## src/rtl/switch_conditioner_pkg.sv

```systemverilog
// Shared switch-bus definitions for the conditioner and the go/nogo counter.
// Field offsets assume the default NBITS layout of the raw switch bus.
package switch_conditioner_pkg;

  localparam int NBITS       = 12;
  localparam int SW_GO_LSB   = 0;
  localparam int SW_NOGO_LSB = NBITS;
  localparam int SW_SEL_GO   = 2 * NBITS;
  localparam int SW_SEL_NOGO = 2 * NBITS + 1;
  localparam int SW_LED_EN   = 2 * NBITS + 2;
  localparam int SW_WIDTH    = 2 * NBITS + 3;

  typedef struct packed {
    logic             led_enable;
    logic             sel_nogo;
    logic             sel_go;
    logic [NBITS-1:0] nogo;
    logic [NBITS-1:0] go;
  } sw_fields_t;

  function automatic int CYCLES_PER_MS(input int clock_mhz);
    return clock_mhz * 1000;
  endfunction

endpackage

```

## src/rtl/switch_conditioner_if.sv

```systemverilog
// Raw switch levels in, debounced vector with change strobe and valid flag out.
// master is the conditioner side; slave is the switch source / consumer side.
interface switch_conditioner_if
  import switch_conditioner_pkg::*;
#(
  parameter int W = SW_WIDTH
);
  logic [W-1:0] sw_raw;
  logic [W-1:0] sw_clean;
  logic         sw_changed;
  logic         sw_valid;

  modport master (input sw_raw, output sw_clean, output sw_changed, output sw_valid);
  modport slave  (output sw_raw, input sw_clean, input sw_changed, input sw_valid);
endinterface

```

## src/rtl/switch_conditioner_ms_tick_gen.sv

```systemverilog
// Free-running millisecond time base: one-cycle pulse each time the counter
// wraps to zero; never disturbed by anything but reset.
module ms_tick_gen
  import switch_conditioner_pkg::*;
#(
  parameter int CLOCK_MHZ = 12
) (
  input  logic clk,
  input  logic rst,
  output logic ms_tick
);
  localparam int CYCLES = CYCLES_PER_MS(CLOCK_MHZ);
  localparam int CW     = $clog2(CYCLES);

  logic [CW-1:0] count_reg;
  logic          ms_tick_reg;

  always_ff @(posedge clk) begin
    if (rst) begin
      count_reg   <= '0;
      ms_tick_reg <= 1'b0;
    end else if (count_reg == CW'(CYCLES - 1)) begin
      count_reg   <= '0;
      ms_tick_reg <= 1'b1;
    end else begin
      count_reg   <= count_reg + 1'b1;
      ms_tick_reg <= 1'b0;
    end
  end

  assign ms_tick = ms_tick_reg;
endmodule

```

## src/rtl/switch_conditioner.sv

```systemverilog
// Synchronise, debounce (whole vector on a 1 ms base) and register the
// configuration switch bus, with a one-cycle strobe on every committed update.
module switch_conditioner #(
  parameter int NBITS       = switch_conditioner_pkg::NBITS,
  parameter int W           = 2 * NBITS + 3,
  parameter int CLOCK_MHZ   = 12,
  parameter int DEBOUNCE_MS = 20,
  parameter int SYNC_STAGES = 2
) (
  input  logic                 clk,
  input  logic                 rst,
  switch_conditioner_if.master sw
);
  localparam int             SCW        = $clog2(DEBOUNCE_MS + 1);
  localparam logic [SCW-1:0] STABLE_MAX = SCW'(DEBOUNCE_MS);

  logic                            ms_tick;
  logic [SYNC_STAGES-1:0][W-1:0]   sync_reg;
  logic [W-1:0]                    sync;
  logic [W-1:0]                    cand_reg;
  logic [W-1:0]                    clean_reg;
  logic [SCW-1:0]                  stable_cnt_reg;
  logic                            changed_reg;
  logic                            valid_reg;
  logic                            commit;

  ms_tick_gen #(.CLOCK_MHZ(CLOCK_MHZ)) u_tick (
    .clk     (clk),
    .rst     (rst),
    .ms_tick (ms_tick)
  );

  always_ff @(posedge clk) begin
    if (rst) sync_reg <= '0;
    else     sync_reg <= {sync_reg[SYNC_STAGES-2:0], sw.sw_raw};
  end

  assign sync = sync_reg[SYNC_STAGES-1];

  // The first commit after reset must fire even if the vector equals the reset value.
  assign commit = (stable_cnt_reg == STABLE_MAX) && (!valid_reg || (cand_reg != clean_reg));

  always_ff @(posedge clk) begin
    if (rst) begin
      cand_reg       <= '0;
      stable_cnt_reg <= '0;
      clean_reg      <= '0;
      changed_reg    <= 1'b0;
      valid_reg      <= 1'b0;
    end else begin
      // A mismatch restarts the window even if a tick lands in the same cycle.
      if (sync != cand_reg) begin
        cand_reg       <= sync;
        stable_cnt_reg <= '0;
      end else if (ms_tick && (stable_cnt_reg < STABLE_MAX)) begin
        stable_cnt_reg <= stable_cnt_reg + SCW'(1);
      end

      if (commit) begin
        clean_reg   <= cand_reg;
        changed_reg <= 1'b1;
        valid_reg   <= 1'b1;
      end else begin
        changed_reg <= 1'b0;
      end
    end
  end

  assign sw.sw_clean   = clean_reg;
  assign sw.sw_changed = changed_reg;
  assign sw.sw_valid   = valid_reg;
endmodule
```

## src/flat_wrapper.sv

```systemverilog
// flat-port wrapper written by rule: the top's interface ports become plain ports
module switch_conditioner_flat 
#(
  parameter int NBITS       = switch_conditioner_pkg::NBITS,
  parameter int W           = 2 * NBITS + 3,
  parameter int CLOCK_MHZ   = 12,
  parameter int DEBOUNCE_MS = 20,
  parameter int SYNC_STAGES = 2
)
  (clk, rst, sw_sw_raw, sw_sw_clean, sw_sw_changed, sw_sw_valid);
  switch_conditioner_if #(.W(W)) sw_i ();
  input  logic clk;
  input  logic rst;
  input wire logic [$bits(sw_i.sw_raw)-1:0] sw_sw_raw;
  output wire logic [$bits(sw_i.sw_clean)-1:0] sw_sw_clean;
  output wire logic [$bits(sw_i.sw_changed)-1:0] sw_sw_changed;
  output wire logic [$bits(sw_i.sw_valid)-1:0] sw_sw_valid;
  assign sw_i.sw_raw = sw_sw_raw;
  assign sw_sw_clean = sw_i.sw_clean;
  assign sw_sw_changed = sw_i.sw_changed;
  assign sw_sw_valid = sw_i.sw_valid;
  switch_conditioner #(.NBITS(NBITS), .W(W), .CLOCK_MHZ(CLOCK_MHZ), .DEBOUNCE_MS(DEBOUNCE_MS), .SYNC_STAGES(SYNC_STAGES)) u_core (.clk(clk), .rst(rst), .sw(sw_i));
endmodule
```

## config.mk

```make
export PLATFORM = ihp-sg13g2
export DESIGN_NAME = switch_conditioner_flat
export DESIGN_NICKNAME = d
export VERILOG_FILES = /design/src/rtl/switch_conditioner_pkg.sv /design/src/rtl/switch_conditioner_if.sv /design/src/rtl/switch_conditioner_ms_tick_gen.sv /design/src/rtl/switch_conditioner.sv /design/src/flat_wrapper.sv
export SDC_FILE = /design/constraint.sdc
export NUM_CORES = 1
export LEC_CHECK = 0
export ABC_CLOCK_PERIOD_IN_PS = 1500
export BUFFER_PORTS_ARGS = -buffer_cell sg13g2_buf_4
export CORE_ASPECT_RATIO = 0.7
export CORE_MARGIN = 22
export CORE_UTILIZATION = 40
export DETAILED_ROUTE_END_ITERATION = 16
export MAX_ROUTING_LAYER = Metal4
export SETUP_SLACK_MARGIN = 0.5
export SYNTH_ARGS = -nofsm -noshare
export SYNTH_HDL_FRONTEND = slang
export SYNTH_SLANG_ARGS = --single-unit
```

## constraint.sdc

```tcl
create_clock -name clk -period 1.5 [get_ports clk]
set_clock_uncertainty 0.2 [all_clocks]
set_input_delay 0 -clock clk [delete_from_list [all_inputs] [get_ports clk]]
set_output_delay 0 -clock clk [all_outputs]
set_load 0.05 [all_outputs]
```

==> results.py, run 1 <==
metrics = {
    "power": {
        "total_power_mw": 9.778,
        "p_per_area_nw_per_um2": 622.0,
        "p_clk_share_pct": 46.1,
        "comb_power_share_pct": 4.4,
        "swShare_pct": 15.60,
        "p_int_mw": 8.251,
        "power_frac_seq_pct": 49.4,
        "p_leak_nw": 757.3,
        "switching_power_mw": 1.525,
        "peakVddDrop_uv": 8349,
    },
    "sta": {
        "period_needed_ns": 1.512,
        "hold_viol_final": 0,
        "relSlewSlack_pct": 91.61,
        "tightest_slew_ns": 0.2104,
        "drv_fanout": 1,
        "timing.final.ws_setup_ns": -0.01223,
        "setup_viol": 1,
        "max_freq_ghz": 0.6613,
        "holdWs_ns": 0.05461,
        "drv_slew": 0,
        "grt_setup_unrepaired": "true",
        "post-route-period-util_pct": 100.8,
    },
    "die": {
        "core_area_sq_um": 25660,
        "nWellTaps": 0,
        "boundaryPins": 58,
        "die_area_sq_um": 42810,
        "initial_core_util_pct": 41.10,
        "die_y_um": 179.8,
        "die_w_um": 238.1,
        "row_count": 35,
    },
    "setup_path": {
        "cp_slowest_cell": "dfrbpq_1",
        "cp_max_fo": 5,
        "cp-end-kind": "register",
        "critPathKind": "reg -> reg",
        "path_common_cell": "buf_2",
        "crit_chain": "xor2_1 > nor4_2 > buf_2 > buf_2 > nand4_1 > o21ai_1 > a21o_1",
        "slowest_delay_ns": 0.20,
        "required_ns": 1.54,
        "start_kind": "register",
        "worstPathArrival_ns": 1.55,
    },
    "outcome": {
        "violations": "fanout limit, setup timing",
        "status": "finished with violations",
    },
    "routing": {
        "ant_nets": 0,
        "route.detailed.wl_per_inst_um": 24.00,
        "drt_iter0_drc": 149,
        "drc": 0,
        "dr.pass1.iters": 4,
        "vias": 4575,
        "via_per_inst": 5.112,
        "wl_metal3_um": 10060,
        "wl_metal4_um": 628,
        "finalWirelength_um": 21480,
        "wirelength_metal2_um": 10790,
    },
    "finish": {
        "multiInputGateArea_sq_um": 3863,
        "mostFrequentLayoutCells": "130 x tiehi, 108 x nor2b_1, 87 x dfrbpq_1, 62 x buf_1, 55 x dlygate4sd3_1",
        "drive_gt1_share_pct": 25.36,
        "final-seq-area_sq_um": 6447,
        "fill_cells": 1251,
        "antenna_cells": 0,
        "largest_reg_flops": 54,
        "mostFrequentLayoutCell": "tiehi",
        "syn2layout_area_growth_pct": 49.07,
        "nets": 918,
    },
    "synth": {
        "syn_inst": 525,
        "synth.distinct_cells": 26,
        "ys_seq_elements": 130,
        "yosysTopAreaCellShare_pct": 60.39,
        "synthTopCellsByArea": "dfrbpq_1 60%, nor2b_1 9.3%, xor2_1 5.1%",
        "ys_seq_area_share_pct": 60.39,
        "syn_avg_cell_area_sq_um": 20.09,
        "synth_area_sq_um": 10550,
        "yosys_warnings": 1,
        "synth_largest_area_cell": "dfrbpq_1",
    },
    "clocking": {
        "h-tree-depth": 5,
        "clk_pin_slew_ns": 0.02,
        "cts_buffers": 49,
        "clock_latency_ns": 0.36,
        "cts_tree": "done",
        "cts_root_buf": "buf_8",
        "clock_sinks": 130,
        "clk_path_buf_depth": 3,
    },
    "place": {
        "port_buffers": 57,
        "dp_hpwl_um": 15130,
        "routabilityCongestion": 0.6389,
    },
    "global_route": {
        "grt.overflow.total": 0,
        "antenna_found_initial": 0,
        "grt_pass1_vias": 4954,
        "grt_usage_pct": 9.508,
        "grt_pass1_wl_um": 33370,
        "grt_max_degree": 17,
    },
    "run": {
        "cap_violations": 0,
    },
    "worst_hold_path": {
        "hp-class": "reg -> reg",
    },
}
-- through the flow --
| stage | util (%) | std cells | cell area (sq um) | worst slack, ns | setup TNS (ns) |
|---|---|---|---|---|---|
| after floorplan | - | 654 | 11650 | 0.04994 | 0 |
| after global placement | 49.22 | 747 | 12630 | -0.05871 | -0.1919 |
| after detailed placement | 49.22 | 747 | 12630 | -0.07822 | -0.4005 |
| after CTS | 60.30 | 888 | 15470 | 0.01928 | 0 |
| after global routing | 61.27 | 895 | 15720 | -0.09351 | -1.151 |
| final | 61.27 | 895 | 15720 | -0.01223 | -0.01223 |
-- cells in the mapped netlist (all sizes together) --
master  count
nand3       6
inv         3
buf        36
a21o       27
or4         2
o21ai      28
nor4        9
nand4      39
and4        3
dfrbpq    130
nand2b      3
xnor2      34
and3        2
a21oi       2
nor2       20
and2        2
tiehi       1
or2         1
nor2b     108
nand2      32
xor2       37
-- logic make-up (layout without fill, tap and decap cells) --
family / Yosys count / in the layout / share of synthesized area, %
flops: 130 / 130 / 60.39
compound gates: 57 / 57 / 5.884
other cells: 1 / 130 / 0.06882
buf+inv: 39 / 280 / 3.785
xor+xnor: 71 / 71 / 9.773
simple gates: 227 / 227 / 20.10
-- power by group through the flow --
stage,registers [mW],logic (mW),clock network (mW)
3_5_place_dp,4.87,0.301,0
5_1_grt,4.84,0.471,4.72
6_report,4.83,0.435,4.51
4_1_cts,4.83,0.411,4.56
2_1_floorplan,4.86,0.199,0
3_3_place_gp,4.87,0.296,0
-- what timing repair did --
| item | 4_1_cts | 5_1_grt |
|---|---|---|
| setup buffers | 29 | 7 |
| hold buffers | 55 | 1 |
| resized for setup | 43 | 37 |
| setup endpoints to repair | 48 | 134 |
| pin swaps | 27 | 20 |
| hold endpoints to repair | 70 | 39 |
-- area by class of cell --
cell class	count	share of cell area (%)
inverter	3	0.1039
sequential	130	41.01
clock inverter	2	0.06925
clock buffer	55	9.845
timing repair buffer	220	18.40
tie	130	6.002
multi-input combinational	355	24.57
-- worst max-delay path: cells and delay by family, from the launching register on --
family / cells / cell delay [ns]
AND/OR/NAND/NOR: 2 / 0.31
buffers and inverters: 2 / 0.28
AO/OA/AOI/OAI: 2 / 0.28
flip-flops: 1 / 0.20
XOR/XNOR: 1 / 0.12
-- final timing paths --
path / cells past startpoint / to / slack, ns / startpoint
max reg2reg: 7 / u_core.sw.sw_clean[18] / -0.01 / u_core.cand_reg[23]
max: 7 / u_core.sw.sw_clean[18] / -0.01 / u_core.cand_reg[23]
min: 1 / u_core.sync[5] / 0.05 / u_core.sync_reg[5]
min reg2reg: 1 / u_core.sync[5] / 0.05 / u_core.sync_reg[5]
-- routing by layer --
metal | global-route usage, % | vias to the layer above | share of wire, %
Metal5 | - | - | 0
Metal4 | 0.08476 | 0 | 2.9
Metal2 | 16.07 | 2008 | 50
Metal1 | - | 2462 | -
Metal3 | 11.63 | 105 | 47
Note: power is estimated with default switching activity, not from simulation.
==> run 2, diff against run 1 <==
--- a/config.mk
+++ b/config.mk
@@ -10,8 +10,8 @@
 export CORE_ASPECT_RATIO = 0.7
 export CORE_MARGIN = 22
 export CORE_UTILIZATION = 40
+export CTS_BUF_LIST = sg13g2_buf_8
 export DETAILED_ROUTE_END_ITERATION = 16
-export MAX_ROUTING_LAYER = Metal4
 export SETUP_SLACK_MARGIN = 0.5
 export SYNTH_ARGS = -nofsm -noshare
 export SYNTH_HDL_FRONTEND = slang
==> run 2 against run 1 <==
  * Critical endpoint unchanged
  * Final area is 5.2% lower
  * Non-clock buffer count shrank 18
  * Sequential cell count unchanged
  * Critical path depth fell by 1
  * Utilization is 3.2 points lower
  * Die area unchanged
  * Clock power decreased by 21%
  * Worst hold slack worse by 0.085 ns
  * The run ends with hold timing, fanout limit, setup timing unresolved
  * Highest routed layer is now Metal5
  * Via count decreased by 0.26%
  * Largest cell class unchanged
==> results.py, run 2 (synthesized netlist as in run 1, its figures left out) <==
metrics = {
    "global_route": {
        "grt.overflow.total": 0,
        "grt_max_degree": 17,
        "antenna_found_initial": 0,
        "grt_usage_pct": 6.613,
        "grt_pass1_vias": 4834,
        "grt_pass1_wl_um": 32240,
    },
    "worst_hold_path": {
        "worstHoldStart": "rst",
        "hp-class": "in -> reg",
    },
    "clocking": {
        "cts_root_buf": "buf_8",
        "clk_pin_slew_ns": 0.03,
        "clk_path_buf_depth": 3,
        "cts_buffers": 49,
        "cts_hold_buf": 28,
        "clock_latency_ns": 0.30,
        "h-tree-depth": 5,
        "cts_tree": "done",
        "clock_sinks": 130,
    },
    "die": {
        "core_area_sq_um": 25660,
        "row_count": 35,
        "die_area_sq_um": 42810,
        "initial_core_util_pct": 41.10,
        "nWellTaps": 0,
        "die_w_um": 238.1,
        "die_y_um": 179.8,
        "boundaryPins": 58,
    },
    "power": {
        "swShare_pct": 15.75,
        "p_int_mw": 7.412,
        "total_power_mw": 8.798,
        "power_frac_seq_pct": 54.9,
        "comb_power_share_pct": 4.5,
        "p_per_area_nw_per_um2": 590.3,
        "switching_power_mw": 1.386,
        "p_clk_share_pct": 40.6,
        "peakVddDrop_uv": 6277,
        "p_leak_nw": 783.1,
    },
    "sta": {
        "holdWs_ns": -0.03018,
        "max_freq_ghz": 0.6513,
        "hold_viol_final": 5,
        "grt_setup_unrepaired": "true",
        "setup_viol": 8,
        "timing.final.ws_setup_ns": -0.03534,
        "drv_slew": 0,
        "period_needed_ns": 1.535,
        "drv_fanout": 1,
        "relSlewSlack_pct": 92.15,
        "post-route-period-util_pct": 102.4,
        "tightest_slew_ns": 0.1968,
    },
    "finish": {
        "nets": 900,
        "fill_cells": 1319,
        "syn2layout_area_growth_pct": 41.35,
        "mostFrequentLayoutCell": "tiehi",
        "final_cell_count_no_fill": 877,
        "mostFrequentLayoutCells": "130 x tiehi, 108 x nor2b_1, 88 x dfrbpq_1, 70 x buf_1, 63 x buf_8",
        "largest_reg_flops": 54,
        "antenna_cells": 0,
        "drive_gt1_share_pct": 25.20,
    },
    "place": {
        "port_buffers": 57,
        "dp_cells": 747,
        "routabilityCongestion": 0.5162,
        "dp_hpwl_um": 15130,
    },
    "setup_path": {
        "timing.rr.start": "u_core.sw.sw_clean[2]",
        "critPathKind": "reg -> reg",
        "worstPathArrival_ns": 1.50,
        "cp-end-kind": "register",
        "required_ns": 1.47,
        "start_kind": "register",
        "startpoint": "u_core.sw.sw_clean[2]",
        "cp_max_fo": 8,
    },
    "routing": {
        "drt_iter0_drc": 184,
        "vias": 4563,
        "drc": 0,
        "ant_nets": 0,
        "route.detailed.wl_per_inst_um": 23.83,
        "via_per_inst": 5.203,
        "finalWirelength_um": 20900,
        "dr.pass1.iters": 4,
    },
    "outcome": {
        "violations": "hold timing, fanout limit, setup timing",
        "status": "finished with violations",
    },
    "run": {
        "cap_violations": 0,
    },
}
run 2: changes by cell type in the layout (fill, tap and decap cells not counted), moves of 5 or more:
cell | previous run | this run
dlygate4sd3_1 | 55 | 27
inv_1 | 5 | 11
buf_8 | 54 | 63
buf_1 | 62 | 70
buf_2 | 34 | 29
buf_4 | 54 | 62
buf_16 | 16 | 0
run 2: final cells by class:
class                           instances  area [sq um]  area share (%)
Clock buffer                           49          1156           7.754
Timing Repair Buffer                  202          2442           16.38
Multi-Input combinational cell        355          3859           25.89
Clock inverter                          8         43.55          0.2921
Sequential cell                       130          6445           43.24
Inverter                                3         16.33          0.1096
Tie cell                              130         943.5           6.330
run 2: per-layer routing:
metal | vias up | GRT usage [%] | wire, um | share of wire (%)
Metal5 | - | 0 | 31 | 0.15
Metal4 | 12 | 0.06357 | 509 | 2.4
Metal3 | 115 | 11.74 | 10130 | 48
Metal2 | 2016 | 15.05 | 10230 | 49
Metal1 | 2420 | - | - | -
run 2: final timing paths:
path | slack, ns | cells past startpoint | to
worst max register to register | -0.04 | 6 | u_core.sw.sw_clean[18]
worst min-delay path | -0.03 | 6 | u_core.stable_cnt_reg[3]
worst min register to register | 0.06 | 1 | u_core.sync[9]
worst max-delay path | -0.04 | 6 | u_core.sw.sw_clean[18]
run 2: power by group through the flow:
stage	clock network (mW)	registers, mW	logic, mW
after floorplan	0	4.86	0.199
after global placement	0	4.87	0.296
after detailed placement	0	4.87	0.301
after CTS	3.61	4.83	0.372
after global routing	3.77	4.84	0.428
final	3.57	4.83	0.394
run 2: repair_timing:
item | CTS | global route
pin swaps | 26 | 30
resized for setup | 42 | 25
setup buffers | 31 | 14
hold endpoints to repair | 42 | 5
setup endpoints to repair | 47 | 129
gates cloned | 0 | 0
run 2: critical path, cell delays in order, from the launching register on:
cell      delay [ns]
dfrbpq_2        0.20
xnor2_1         0.13
nand4_1         0.16
or4_1           0.30
buf_2           0.15
o21ai_1         0.15
a21o_1          0.12
run 2: metrics by stage:
stage | area, sq um | setup slack (ns) | setup TNS (ns) | util (%) | hold slack, ns
global route | 14910 | -0.08726 | -1.826 | 58.10 | -0.02063
global placement | 12630 | -0.05871 | -0.1919 | 49.22 | -0.04686
CTS | 14690 | 0.02158 | 0 | 57.28 | -0.01949
finish | 14910 | -0.03534 | -0.1178 | 58.10 | -0.03018
floorplan | 11650 | 0.04994 | 0 | - | -0.1099
detailed placement | 12630 | -0.07822 | -0.4005 | 49.22 | -0.04623
